$ cat src/rtl/dphy_pkg.sv
// Shared D-PHY definitions: clock-lane FSM state encoding, line-state constants ({Dp,Dn})
// and counter helpers used by the TX sequencer and the RX monitor FSMs.
package dphy_pkg;

    localparam int CNT_W = 16;
    typedef logic [CNT_W-1:0] cnt_t;

    localparam logic [1:0] LP11 = 2'b11;
    localparam logic [1:0] LP10 = 2'b10;
    localparam logic [1:0] LP01 = 2'b01;
    localparam logic [1:0] LP00 = 2'b00;
    localparam logic [1:0] HS0  = 2'b01;
    localparam logic [1:0] HS1  = 2'b10;

    typedef enum logic [3:0] {
        ST_STOP,
        ST_HS_RQST,
        ST_HS_PREP,
        ST_HS_ZERO,
        ST_HS_CLK,
        ST_HS_TRAIL,
        ST_HS_EXIT
`ifdef TX_CLK_ULPS_EN
        ,
        ST_ULPS_RQST,
        ST_ULPS,
        ST_ULPS_EXIT
`endif
    } tx_clk_state_e;

    // A state lasting N cycles is loaded with N-1 and leaves on the edge where it reads zero.
    function automatic cnt_t f_cnt_init(input int unsigned cycles);
        return cnt_t'(cycles - 1);
    endfunction

endpackage

$ cat src/rtl/dphy_tx_timer.sv
// 16-bit loadable down-counter for D-PHY state timing; load wins over decrement,
// and the count holds at zero rather than wrapping.
module dphy_tx_timer
    import dphy_pkg::*;
(
    input  logic clk,
    input  logic rst,
    input  logic i_load,
    input  cnt_t i_load_val,
    input  logic i_dec,
    output cnt_t o_value,
    output logic o_expired
);

    cnt_t r_cnt;

    always_ff @(posedge clk or posedge rst) begin
        if (rst) begin
            r_cnt <= '0;
        end else if (i_load) begin
            r_cnt <= i_load_val;
        end else if (i_dec && (r_cnt != '0)) begin
            r_cnt <= r_cnt - 1'b1;
        end
    end

    assign o_value   = r_cnt;
    assign o_expired = (r_cnt == '0);

endmodule

$ cat src/rtl/tx_hs_clk_fsm.sv
// Transmit-side D-PHY clock-lane sequencer: LP-11 stop, HS request/prepare/zero, HS clock,
// trail and exit. Optional ULPS entry/exit states are built when TX_CLK_ULPS_EN is defined.
module tx_hs_clk_fsm
    import dphy_pkg::*;
#(
    parameter int unsigned T_LPX    = 4,
    parameter int unsigned T_PREP   = 3,
    parameter int unsigned T_ZERO   = 8,
    parameter int unsigned T_POST   = 6,
    parameter int unsigned T_TRAIL  = 5,
    parameter int unsigned T_HSEXIT = 4
`ifdef TX_CLK_ULPS_EN
    ,
    parameter int unsigned T_WAKEUP = 20
`endif
) (
    input  logic clk,
    input  logic rst,
    input  logic hs_req,
    input  logic ulps_req,
    output logic CLKDp,
    output logic CLKDn,
    output logic hs_active,
    output logic ulps_active,
    output logic busy
);

    tx_clk_state_e r_state;
    tx_clk_state_e w_next;
    logic          r_dp;
    logic          r_dn;
    logic          r_hs_active;
    logic          r_ulps_active;
    logic          r_busy;

    logic          w_load;
    cnt_t          w_load_val;
    logic          w_dec;
    logic          w_expired;
    cnt_t          w_unused_cnt_value;
    logic [1:0]    w_line;
    logic          w_hs_active;
    logic          w_ulps_active;

`ifndef TX_CLK_ULPS_EN
    logic w_unused_ulps_req;
    assign w_unused_ulps_req = ulps_req;
`endif

    dphy_tx_timer u_timer (
        .clk        (clk),
        .rst        (rst),
        .i_load     (w_load),
        .i_load_val (w_load_val),
        .i_dec      (w_dec),
        .o_value    (w_unused_cnt_value),
        .o_expired  (w_expired)
    );

    always_comb begin
        w_next     = r_state;
        w_load     = 1'b0;
        w_load_val = '0;
        w_dec      = 1'b0;
        case (r_state)
            ST_STOP: begin
                if (hs_req) begin
                    w_next = ST_HS_RQST;
                end
`ifdef TX_CLK_ULPS_EN
                else if (ulps_req) begin
                    w_next = ST_ULPS_RQST;
                end
`endif
            end
            ST_HS_RQST: begin
                w_dec = 1'b1;
                if (w_expired) w_next = ST_HS_PREP;
            end
            ST_HS_PREP: begin
                w_dec = 1'b1;
                if (w_expired) w_next = ST_HS_ZERO;
            end
            ST_HS_ZERO: begin
                w_dec = 1'b1;
                if (w_expired) w_next = ST_HS_CLK;
            end
            // Post window restarts while hs_req is held; leave only after a high half-cycle.
            ST_HS_CLK: begin
                if (hs_req) begin
                    w_load     = 1'b1;
                    w_load_val = f_cnt_init(T_POST);
                end else if (w_expired && r_dp) begin
                    w_next = ST_HS_TRAIL;
                end else begin
                    w_dec = 1'b1;
                end
            end
            ST_HS_TRAIL: begin
                w_dec = 1'b1;
                if (w_expired) w_next = ST_HS_EXIT;
            end
            ST_HS_EXIT: begin
                w_dec = 1'b1;
                if (w_expired) w_next = ST_STOP;
            end
`ifdef TX_CLK_ULPS_EN
            ST_ULPS_RQST: begin
                w_dec = 1'b1;
                if (w_expired) w_next = ST_ULPS;
            end
            ST_ULPS: begin
                if (!ulps_req) w_next = ST_ULPS_EXIT;
            end
            ST_ULPS_EXIT: begin
                w_dec = 1'b1;
                if (w_expired) w_next = ST_STOP;
            end
`endif
            default: w_next = ST_STOP;
        endcase

        if (w_next != r_state) begin
            w_load = 1'b1;
            case (w_next)
                ST_HS_RQST:   w_load_val = f_cnt_init(T_LPX);
                ST_HS_PREP:   w_load_val = f_cnt_init(T_PREP);
                ST_HS_ZERO:   w_load_val = f_cnt_init(T_ZERO);
                ST_HS_CLK:    w_load_val = f_cnt_init(T_POST);
                ST_HS_TRAIL:  w_load_val = f_cnt_init(T_TRAIL);
                ST_HS_EXIT:   w_load_val = f_cnt_init(T_HSEXIT);
`ifdef TX_CLK_ULPS_EN
                ST_ULPS_RQST: w_load_val = f_cnt_init(T_LPX);
                ST_ULPS_EXIT: w_load_val = f_cnt_init(T_WAKEUP);
`endif
                default:      w_load_val = '0;
            endcase
        end
    end

    // Line state is decoded from the next state so it is registered alongside it.
    always_comb begin
        w_line        = LP11;
        w_hs_active   = 1'b0;
        w_ulps_active = 1'b0;
        case (w_next)
            ST_STOP:      w_line = LP11;
            ST_HS_RQST:   w_line = LP01;
            ST_HS_PREP:   w_line = LP00;
            ST_HS_ZERO:   w_line = HS0;
            ST_HS_CLK: begin
                w_hs_active = 1'b1;
                w_line      = (r_state == ST_HS_CLK) ? {~r_dp, r_dp} : HS1;
            end
            ST_HS_TRAIL:  w_line = HS0;
            ST_HS_EXIT:   w_line = LP11;
`ifdef TX_CLK_ULPS_EN
            ST_ULPS_RQST: w_line = LP10;
            ST_ULPS: begin
                w_line        = LP00;
                w_ulps_active = 1'b1;
            end
            ST_ULPS_EXIT: w_line = LP10;
`endif
            default:      w_line = LP11;
        endcase
    end

    always_ff @(posedge clk or posedge rst) begin
        if (rst) begin
            r_state       <= ST_STOP;
            r_dp          <= 1'b1;
            r_dn          <= 1'b1;
            r_hs_active   <= 1'b0;
            r_ulps_active <= 1'b0;
            r_busy        <= 1'b0;
        end else begin
            r_state       <= w_next;
            r_dp          <= w_line[1];
            r_dn          <= w_line[0];
            r_hs_active   <= w_hs_active;
            r_ulps_active <= w_ulps_active;
            r_busy        <= (w_next != ST_STOP);
        end
    end

    assign CLKDp       = r_dp;
    assign CLKDn       = r_dn;
    assign hs_active   = r_hs_active;
    assign ulps_active = r_ulps_active;
    assign busy        = r_busy;

endmodule
$ cat config.mk
export PLATFORM = ihp-sg13g2
export DESIGN_NAME = tx_hs_clk_fsm
export DESIGN_NICKNAME = d
export VERILOG_FILES = /design/src/rtl/dphy_pkg.sv /design/src/rtl/dphy_tx_timer.sv /design/src/rtl/tx_hs_clk_fsm.sv
export SDC_FILE = /design/constraint.sdc
export NUM_CORES = 1
export LEC_CHECK = 0
export BUFFER_PORTS_ARGS = -buffer_cell sg13g2_buf_2
export CAP_MARGIN = 20
export CORE_MARGIN = 30
export CORE_UTILIZATION = 47
export DETAILED_ROUTE_END_ITERATION = 10
export GPL_ROUTABILITY_DRIVEN = 0
export HOLD_SLACK_MARGIN = 0.05
export PLACE_DENSITY_LB_ADDON = 0.12
export SYNTH_ARGS = -nofsm -noshare
export SYNTH_HDL_FRONTEND = slang
export SYNTH_HIERARCHICAL = 1
export SYNTH_SLANG_ARGS = --single-unit
$ cat constraint.sdc
create_clock -name clk -period 2.1 [get_ports clk]
set_clock_uncertainty 0.15 [all_clocks]
set_input_delay 0.525 -clock clk [delete_from_list [all_inputs] [get_ports clk]]
set_output_delay 0.525 -clock clk [all_outputs]
set_load 0.1 [all_outputs]
After elaboration in Yosys (flattened, before gate mapping)
Index checks and enable logic that the tools add are counted.

cells by class
  add/sub/neg operators = 1
  $mul = 0
  div/mod/pow operators = 0
  order comparisons = 0
  equal/unequal tests = 13
  shift operators = 0
  multiplexer cells = 24
  bitwise gates (word level) = 1
  reduce and logical (&&, ||, !) cells = 10

operators by type and width
  kind                                                                  number
  16-bit two-way mux                                                    3
  4-bit two-way mux                                                     8
  4-bit one-hot mux with 7 select lines                                 1
  4-bit by 3-bit == test with 1-bit output, second input constant       6
  4-bit by 2-bit == test with 1-bit output, second input constant       4
  16-bit zero test                                                      1
  16-bit nonzero test                                                   1
  16-bit by 1-bit subtractor with 16-bit output, second input constant  1
  3-bit one-hot mux with 5 select lines                                 1
  4-bit by 1-bit == test with 1-bit output, second input constant       2
  1-bit two-way mux                                                     6
  3-bit two-way mux                                                     2
  2-bit one-hot mux with 3 select lines                                 1
  5-bit OR reduction                                                    1
  4-bit zero test                                                       1
  4-bit != test                                                         1
  4-bit nonzero test                                                    1
  3-bit OR reduction                                                    1
  1-bit logical AND                                                     2
  2-bit two-way mux                                                     1
  1-bit one-hot mux with 2 select lines                                 1
  2-bit nonzero test                                                    1
  2-bit OR reduction                                                    1
  1-bit NOT                                                             1

storage, ports and cells
  bits in registers = 24
  latch bits = 0
  bits in writable memories = 0
  ROM bits = 0
  input bits = 4
  output and inout port bits = 5
  logic and storage cells = 55
  memories kept = 0

Logic depth before layout (Yosys ltp)
Gate-level depths: netlist (run 1).

  depth after elaboration = 10
  depth in mapped cells = 13
  mapped depth without buffers = 11

Hierarchy
Netlist (run 1), hierarchy kept.

by module, submodules not included
  module         instances  cells an instance  area an instance (sq um)
  dphy_tx_timer  1          106                1,716.4
  tx_hs_clk_fsm  1          67                 908.9

Worst setup path before layout (run 1)
Ideal clock, no wire load.

  kind = reg2reg
  start = register u_timer.r_cnt[10], in the netlist u_timer/o_value[10]
  end = register u_timer.r_cnt[8], in the netlist u_timer/o_value[8]
  setup time = 0.122 ns
  arrival time = 1.584 ns
  required time = 1.828 ns
  path slack = 0.245 ns
  stages on the path, launching flop included = 13
  buffers on the path = 2
  cells stage by stage = dfrbpq_1 > or3_2 > or4_1 > buf_4 > nor2_1 > buf_8 > nand2b_1 > nand3b_1 > a22oi_1 > and4_2 > nand2b_2 > mux2_1 > mux2_1

on the way
  elaborated cells on any way between the ends = 19
  classes of those cells = 1 x eq/ne; 13 x mux; 5 x reduce/logical

RTL lines
  item                                   line                 source
  start: declaration                     dphy_tx_timer.sv:15  cnt_t r_cnt;
  start signal: assignment               dphy_tx_timer.sv:21  r_cnt <= i_load_val;
  start signal: assignment               dphy_tx_timer.sv:23  r_cnt <= r_cnt - 1'b1;
  16-bit zero test                       dphy_tx_timer.sv:28  assign o_expired = (r_cnt == '0);
  via w_expired                          tx_hs_clk_fsm.sv:39  logic w_expired;
  1-bit logical AND                      tx_hs_clk_fsm.sv:93  end else if (w_expired && r_dp) begin
  1-bit two-way mux                      tx_hs_clk_fsm.sv:93
  1-bit two-way mux                      tx_hs_clk_fsm.sv:90  if (hs_req) begin
  1-bit one-hot mux with 2 select lines  tx_hs_clk_fsm.sv:65  case (r_state)
  via w_dec                              tx_hs_clk_fsm.sv:38  logic w_dec;
  1-bit logical AND                      dphy_tx_timer.sv:22  end else if (i_dec && (r_cnt != '0)) begin
  2-bit nonzero test (no source line)    n/a

The timed path passes the listed nets, and every way through them passes these cells.
A chain may end at the register's enable or synchronous reset.

Worst setup path after layout (run 1)
  start = register u_timer.r_cnt[0], in the netlist u_timer/o_value[0]
  end = register u_timer.r_cnt[8], in the netlist u_timer/o_value[8]

Same word-level chain as after synthesis.

==> results of run 1 <==
==> registers in the layout, summed over array words and instances (netlist names) <==
name / count
hs_active: 1
CLKDp: 1
r_state: 3
CLKDn: 1
busy: 1
u_timer/o_value: 16
==> layer usage <==
layer / wire length, µm / GRT usage (%) / vias to the layer above
Metal1: - / - / 664
Metal2: 2389 / 9.167 / 520
Metal3: 1608 / 4.865 / 52
Metal4: 227 / 0 / 0
Metal5: 0 / 0 / -
==> worst paths after layout <==
check                               startpoint                   to  slack (ns)  cells after the start
max                         u_timer/o_value[0]   u_timer/o_value[8]        0.24                     10
min                        u_timer/o_value[15]  u_timer/o_value[15]        0.17                      2
max reg2reg                 u_timer/o_value[0]   u_timer/o_value[8]        0.24                     10
min reg2reg                u_timer/o_value[15]  u_timer/o_value[15]        0.17                      2
max in group asynchronous                  rst  u_timer/o_value[11]        1.11                      3
min in group asynchronous                  rst           r_state[2]        0.55                      2
==> Yosys cell counts (3+ instances only) <==
master,count
a21oi_1,4
a22oi_1,5
and2_1,3
buf_1,4
dfrbpq_1,23
inv_1,12
mux2_1,6
nand2_1,18
nand2b_1,4
nand3_1,5
nand4_1,3
nor2_1,15
nor2b_1,4
nor4_1,4
o21ai_1,27
or4_1,3
xnor2_1,5
xor2_1,5
==> layout make-up <==
type	instances	share of cell area [%]
multi-input cells	127	45.67
inverters	12	2.290
clock buffers	5	2.545
repair buffers	23	6.234
tie cells	14	3.562
flip-flops and latches	23	39.50
clock inverters	1	0.1908
==> critical path, cell delays in order (launching register included) <==
cell	delay, ns
dfrbpq_1	0.22
nor4_2	0.24
nand4_1	0.17
nor2_1	0.11
nand2b_1	0.11
nand3b_1	0.07
a22oi_1	0.15
and4_2	0.20
nand2b_2	0.06
mux2_1	0.16
mux2_1	0.11
==> cell families (layout without fill, tap and decap cells) <==
group,after synthesis,after routing
mux,6,6
flops,23,23
compound gates,39,39
xor+xnor,10,10
other cells,1,14
simple gates,72,72
buf+inv,22,41
==> power breakdown <==
| group | internal, mW | switching (mW) |
|---|---|---|
| Clock | 0.0892 | 0.0941 |
| Combinational | 0.0787 | 0.0709 |
| Sequential | 0.700 | 0.0490 |
| Total | 0.867 | 0.214 |
==> per-stage QoR <==
step / hold WS [ns] / util (%)
2_1_floorplan: 0.1394 / -
3_3_place_gp: 0.1591 / 51.92
3_5_place_dp: 0.1576 / 51.92
4_1_cts: 0.1718 / 53.38
5_1_grt: 0.2032 / 53.38
6_report: 0.1727 / 53.38
==> metrics.md, run 1 <==
| Metric | Value |
|---|---|
| Setup_tns | `0 ns` |
| DR DRC count | `0` |
| Largest family of logic cells by synthesized area | `simple AND/OR/NAND/NOR gates` |
| Worst setup SP type | `flip-flop` |
| Least-Margin Pin Slew | `0.3180 ns` |
| Number of global-route vias before repair | `1154` |
| Mapped Area | `2625 µm²` |
| Dpl cell area | `2774 µm²` |
| Worst-path maximum fanout | `5` |
| Post-CTS Hold Buffers | `0` |
| Status | `completed` |
| Initial antenna violation count | `0` |
| XOR/XNOR Fraction of Synth Area | `5.529%` |
| Hold WC Path Type | `reg -> reg` |
| Post-synth top area cell | `dfrbpq_1` |
| Area growth from synthesis to layout | `8.639%` |
| Cell Pwr Density | `379.2 nW/µm²` |
| Tap Count | `0` |
| Clock Latency Late Sink | `0.19 ns` |
| Mux contribution to synthesized area | `4.147%` |
| CP arrival | `1.79 ns` |
| Fmax | `536.9 MHz` |
| Tot Pwr | `1.082 mW` |
| CORE AREA | `5343 µm²` |
| HPWL Detailed | `3.350 mm` |
| Most frequent cells in the layout | `o21ai_1 (27), dfrbpq_1 (23), nand2_1 (18), buf_1 (17), nor2_1 (15)` |
| Routed Antenna Nets | `0` |
| Vias | `1236` |
| Fin. max-slew vios | `0` |
| Final non-filler cell total | `205` |
| Setup violators final | `0` |
| Dpl ws | `0.2462 ns` |
| # rows | `19` |
| Die Y | `134.7 µm` |
| Synth Register Bits | `23` |
| Layout net count | `210` |
| Syn Inst Count | `173` |
| Register area | `1127 µm²` |
| CTS tree | `built` |
| DIE WIDTH | `134.7 µm` |
| Complex-gate fraction of the synthesized area | `14.37%` |
| Multi-input logic area | `1303 µm²` |
| YS warnings | `4` |
| Worst relative slew slack | `87.32%` |
| Clock buffer depth | `2` |
| Part of the cycle the worst path needs | `88.69%` |
| Unique cell type count in the Yosys netlist | `33` |
| Ant diodes | `0` |
| Num CTS Buffers | `5` |
| CP endpoint kind | `flip-flop` |
| Clock slew at reported path FFs | `0.05 ns` |
| PostCTS Resize Cnt | `0` |
| CTS sink cnt | `23` |
| H-tree depth | `2` |
| Max-fanout violation count | `0` |
| Total Wirelength | `4.225 mm` |
| CP Class | `reg -> reg` |
| Peak supply drop | `2031 µV` |
| Via density | `6.029` |
| RSZ-0062 raised after global routing | `false` |
| Minimum clock period | `1.862 ns` |
| Die ar. | `18150 µm²` |
| DR pass1 iterations | `4` |
| Total congestion overflow | `0` |
| Sequential fraction of the synthesis area | `42.92%` |
| Postcts setup bufs | `0` |
| Main synth FF type | `dfrbpq_1` |
| Yosys top cell area share | `42.92%` |
| Number of filler cells placed in the layout | `328` |
| Most common cell after layout, fill and taps aside | `o21ai_1` |
| First-pass GRT wire length | `6.926 mm` |
| Fin worst setup slack | `0.2375 ns` |
| Final instance area | `2852 µm²` |
| Io pins | `9` |
| Port-buffer cells | `6` |
| CP Data Required Time | `2.03 ns` |
| Iteration-0 DRC Markers | `88` |
| WL/cell | `20.61 µm` |
| Tot GR Track Use | `3.385%` |
| Syn avg cell area | `15.18 µm²` |
| Root Buffer | `buf_4` |
| MaxCap Viol Count | `0` |
| Largest net degree at the start of global routing | `9` |
| Starting Density | `49.13%` |
| Static leakage | `163.1 nW` |
| Simple-gate area share of the yosys netlist | `25.57%` |
| Share of cells above drive strength 1 | `8.293%` |
| Placed insts | `199` |
| Final Hold Fails | `0` |
| Synth top area cells | `dfrbpq_1 (43%), o21ai_1 (9.3%), nand2_1 (5.0%)` |
Power figures use the tool's default switching activity.
==> run 2, diff against run 1 <==
- TNS_END_PERCENT: unset -> 10
- clock period: 2.1 -> 1.86 ns (I/O delays scaled with it)
==> run 2 against run 1 <==
Compared with the run above: hold slack better by 0.0046 ns; via count is 3.2% higher; combinational power is 17% higher; clock power is 13% higher; maximum frequency is 6.0% higher; wire length is 6.5% higher; sequential share of layout area is 0.44 points lower; global-route usage hardly changed; sequential cell count stayed put; critical path depth is 1 higher; register-to-register slack worse by 0.13 ns; largest power group unchanged.
==> metrics.md, run 2 (synthesized netlist as in run 1, its figures left out) <==
| Metric | Value |
|---|---|
| Die ar. | `18150 µm²` |
| Via density | `6.189` |
| Hold WC Path Type | `reg -> reg` |
| H-tree depth | `2` |
| Clock share of power | `16.8%` |
| Final Hold Fails | `0` |
| Fmax | `569.0 MHz` |
| Net Sw Frac | `20.25%` |
| Share of cells above drive strength 1 | `12.62%` |
| Final non-filler cell total | `206` |
| CORE AREA | `5343 µm²` |
| Num CTS Buffers | `5` |
| Clock slew at reported path FFs | `0.04 ns` |
| Sw power | `0.2499 mW` |
| Placed insts | `199` |
| Sequential share of power | `69.1%` |
| WL/cell | `21.85 µm` |
| Most common cell after layout, fill and taps aside | `o21ai_1` |
| Routed length on Metal3 | `1.736 mm` |
| Part of the cycle the worst path needs | `94.49%` |
| Worst relative slew slack | `85.76%` |
| Metal4 WL | `201 µm` |
| Largest register FFs | `16` |
| Vias | `1275` |
| Clock Latency Late Sink | `0.19 ns` |
| Setup violators final | `0` |
| CP Class | `reg -> reg` |
| Worst setup SP type | `flip-flop` |
| Total congestion overflow | `0` |
| CP endpoint kind | `flip-flop` |
| Most frequent cells in the layout | `o21ai_1 (27), dfrbpq_1 (21), nand2_1 (18), tielo (14), buf_1 (14)` |
| Total Wirelength | `4.501 mm` |
| First-pass GRT wire length | `6.904 mm` |
| Port-buffer cells | `6` |
| Tot GR Track Use | `3.390%` |
| Wl on Metal2 | `2.563 mm` |
| Root Buffer | `buf_4` |
| Tap Count | `0` |
| Io pins | `9` |
| Clock buffer depth | `2` |
| Iteration-0 DRC Markers | `79` |
| # rows | `19` |
| Area growth from synthesis to layout | `10.23%` |
| CTS sink cnt | `23` |
| Starting Density | `49.13%` |
| Cell Pwr Density | `426.5 nW/µm²` |
| Fin. max-slew vios | `0` |
| Die Y | `134.7 µm` |
| HPWL Detailed | `3.470 mm` |
| Status | `completed` |
| Final Util | `54.16%` |
| MaxCap Viol Count | `0` |
| CTS tree | `built` |
| Initial antenna violation count | `0` |
| Layout net count | `211` |
| Number of global-route vias before repair | `1172` |
| Peak supply drop | `2234 µV` |
| DR DRC count | `0` |
| Tot Pwr | `1.234 mW` |
| DR pass1 iterations | `4` |
| Largest net degree at the start of global routing | `9` |
| Reg2reg setup slack | `0.10 ns` |
| Static leakage | `165.3 nW` |
| DIE WIDTH | `134.7 µm` |
| Logic gate share of total power | `14.2%` |
| Worst-path maximum fanout | `4` |
| CP Data Required Time | `1.78 ns` |
| Least-Margin Pin Slew | `0.3570 ns` |
| Ant diodes | `0` |
| CP arrival | `1.68 ns` |
| Routed Antenna Nets | `0` |
| Minimum clock period | `1.757 ns` |
| Max-fanout violation count | `0` |
| P_int | `0.9841 mW` |
run 2: cell types whose count changed in the layout (fill, tap and decap cells not counted), sizes merged:
cell  before  now
buf       28   29
run 2: layer usage:
metal / GRT usage, % / share of wire (%)
Metal5: 0 / 0
Metal2: 9.040 / 57
Metal3: 4.963 / 39
Metal4: 0.02546 / 4.5
run 2: repair_timing:
item                       4_1_cts  5_1_grt
gates resized for setup          0        7
hold buffers                     0        0
setup endpoints to repair        0       10
setup buffers                    0        1
run 2: area by class of cell:
class	count	area, µm²
fill	311	2449
multi-input combinational	127	1310
sequential	23	1130
timing repair buffer	24	206.8
tie	14	101.6
clock buffer	5	72.58
inverter	12	67.13
clock inverter	1	5.443
run 2: metrics by stage:
stage,worst slack (ns),cell area (µm²),hold WS [ns],setup TNS [ns]
global placement,0.1062,2792,0.1535,0
global route,-0.02308,2894,0.1913,-0.03612
finish,0.1026,2894,0.1773,0
CTS,0.05463,2870,0.1743,0
detailed placement,0.07412,2792,0.1605,0
floorplan,0.004586,2720,0.1394,0
run 2: worst paths after layout:
path,start,end,cells past startpoint
max,u_timer/o_value[1],u_timer/o_value[4],11
min,u_timer/o_value[15],u_timer/o_value[15],2
max reg2reg,u_timer/o_value[1],u_timer/o_value[4],11
min reg2reg,u_timer/o_value[15],u_timer/o_value[15],2
max in group asynchronous,rst,u_timer/o_value[12],3
min in group asynchronous,rst,r_state[2],2
run 2: critical path, cell delays in order, from the launching register on:
cell and delay, ns:
dfrbpq_1 0.22, nor4_2 0.17, nand4_1 0.18, nor2_2 0.11, nand2b_1 0.11, nand3b_1 0.07
a22oi_1 0.12, buf_2 0.13, and2_1 0.07, o21ai_1 0.09, xor2_1 0.16, o21ai_1 0.07
run 2: power groups by stage:
stage          clock (mW)  sequential (mW)  combinational, mW
5_1_grt             0.230            0.860              0.190
4_1_cts             0.216            0.847              0.172
6_report            0.207            0.852              0.175
3_3_place_gp            0            0.848              0.163
3_5_place_dp            0            0.854              0.170
2_1_floorplan           0            0.838              0.143
==> run 3, diff against run 2 <==
- CORE_UTILIZATION: 47 -> 60
==> run 3 against run 2 <==
Compared with the run above: first-iteration DRC count increased by 62%; cell area shrank 0.63%; wire length is 2.0% lower; die area down 12%; register-to-register slack lost 0.03 ns; hold slack gained 0.0044 ns; core utilization is 14 points higher; cell count rose by 1.5%; global-route usage increased by 0.47 points.
==> metrics.md, run 3 (synthesized netlist as in run 1, its figures left out) <==
| Metric | Value |
|---|---|
| Vias | `1296` |
| DR pass1 iterations | `4` |
| CORE AREA | `4226 µm²` |
| Iteration-0 DRC Markers | `128` |
| H-tree depth | `2` |
| CP Data Required Time | `1.80 ns` |
| Post-CTS Hold Buffers | `0` |
| Hold WC Path Type | `reg -> reg` |
| Die Y | `126.2 µm` |
| Static leakage | `95.90 nW` |
| HPWL Detailed | `3.320 mm` |
| # rows | `17` |
| DIE WIDTH | `126.2 µm` |
| Worst-path maximum fanout | `8` |
| Die ar. | `15910 µm²` |
| MaxCap Viol Count | `0` |
| Port-buffer cells | `6` |
| CP Class | `reg -> reg` |
| RSZ-0062 raised after global routing | `true` |
| Peak supply drop | `4286 µV` |
| Logic gate share of total power | `15.5%` |
| Least-Margin Pin Slew | `0.3362 ns` |
| CTS sink cnt | `23` |
| Area growth from synthesis to layout | `9.537%` |
| P_int | `0.9424 mW` |
| Setup violators final | `0` |
| DR DRC count | `0` |
| First-pass GRT wire length | `6.919 mm` |
| Largest net degree at the start of global routing | `9` |
| Sw power | `0.2529 mW` |
| Sequential share of power | `71.0%` |
| Io pins | `9` |
| CP endpoint kind | `flip-flop` |
| Cell Pwr Density | `415.7 nW/µm²` |
| Layout net count | `214` |
| Starting Density | `62.13%` |
| Share of cells above drive strength 1 | `12.44%` |
| WHS | `0.1818 ns` |
| Minimum clock period | `1.786 ns` |
| Num CTS Buffers | `5` |
| Root Buffer | `buf_2` |
| Worst setup SP type | `flip-flop` |
| Initial antenna violation count | `0` |
| Fmax | `560.0 MHz` |
| CTS tree | `built` |
| Number of global-route vias before repair | `1205` |
| Largest register FFs | `16` |
| Total Wirelength | `4.410 mm` |
| Part of the cycle the worst path needs | `96.01%` |
| Clock share of power | `13.5%` |
| Worst relative slew slack | `86.59%` |
| Clock slew at reported path FFs | `0.06 ns` |
| Most frequent cells in the layout | `o21ai_1 (27), dfrbpq_1 (19), nand2_1 (18), buf_1 (16)` |
| Clock Latency Late Sink | `0.21 ns` |
| Clock buffer depth | `2` |
| Tap Count | `0` |
| Total congestion overflow | `0` |
| CP arrival | `1.73 ns` |
| Final Util | `68.05%` |
| Max-fanout violation count | `0` |
| Max stage delay on crit path | `0.22 ns` |
| Most common cell after layout, fill and taps aside | `o21ai_1` |
| Slowest CP cell | `nor4_2` |
| Via density | `6.201` |
| Ant diodes | `0` |
| Status | `completed` |
| Fin. max-slew vios | `0` |
| Final Hold Fails | `0` |
| WL/cell | `21.10 µm` |
| Net Sw Frac | `21.16%` |
| Tot GR Track Use | `3.857%` |
| Routed Antenna Nets | `0` |
| Critical-path cell list | `nor4_2 -> nand4_1 -> nor2_1 -> buf_1 -> o21ai_1 -> nand3_1 -> buf_2 -> buf_1 -> o21ai_1` |
run 3: through the flow:
step           power (mW)  cell area [µm²]  cells  setup TNS, ns  setup WS, ns
2_1_floorplan      0.9803             2720    186              0      0.004586
3_3_place_gp        1.008             2778    198              0        0.1329
3_5_place_dp        1.025             2778    198              0       0.07961
4_1_cts             1.185             2829    204              0       0.04842
5_1_grt             1.241             2876    209        -0.5195      -0.08505
6_report            1.195             2876    209              0       0.07413
run 3: final cells by class:
cell class / instances / area (µm²)
clock buffer: 5 / 45.36
inverter: 12 / 65.32
fill: 221 / 1350
tie: 14 / 101.6
multi-input combinational: 127 / 1303
sequential: 23 / 1134
clock inverter: 1 / 5.443
timing repair buffer: 27 / 221.4
run 3: worst max-delay path: cells and delay by family (launching register included):
kind                   cells  cell delay (ns)
flip-flops                 1             0.21
AND/OR/NAND/NOR            4             0.67
AO/OA/AOI/OAI              2             0.19
buffers and inverters      3             0.44
run 3: power groups by stage:
stage          clock, mW  combinational (mW)  sequential, mW
2_1_floorplan          0               0.143           0.838
3_3_place_gp           0               0.161           0.848
3_5_place_dp           0               0.169           0.856
4_1_cts            0.170               0.172           0.844
5_1_grt            0.184               0.202           0.855
6_report           0.161               0.185           0.849
run 3: worst paths after layout:
check,from,end,slack [ns],cells after the start
worst max-delay path,u_timer/o_value[3],u_timer/o_value[11],0.07,9
worst min-delay path,u_timer/o_value[2],u_timer/o_value[2],0.18,2
worst max register to register,u_timer/o_value[3],u_timer/o_value[11],0.07,9
worst min register to register,u_timer/o_value[2],u_timer/o_value[2],0.18,2
max in group asynchronous,rst,u_timer/o_value[11],0.91,3
min in group asynchronous,rst,u_timer/o_value[8],0.35,2
run 3: repair_timing:
action | CTS | global route
setup buffers | 0 | 5
resized for setup | 0 | 6
endpoints found under the setup margin | 0 | 15
endpoints found under the hold margin | 0 | 0
run 3: layer usage:
metal | global-route usage (%) | vias up | wire length, µm | share of wire, %
Metal1 | - | 669 | - | -
Metal2 | 9.629 | 571 | 2328 | 53
Metal3 | 5.989 | 56 | 1866 | 42
Metal4 | 0.2334 | 0 | 215 | 4.9
Metal5 | 0 | - | 0 | 0
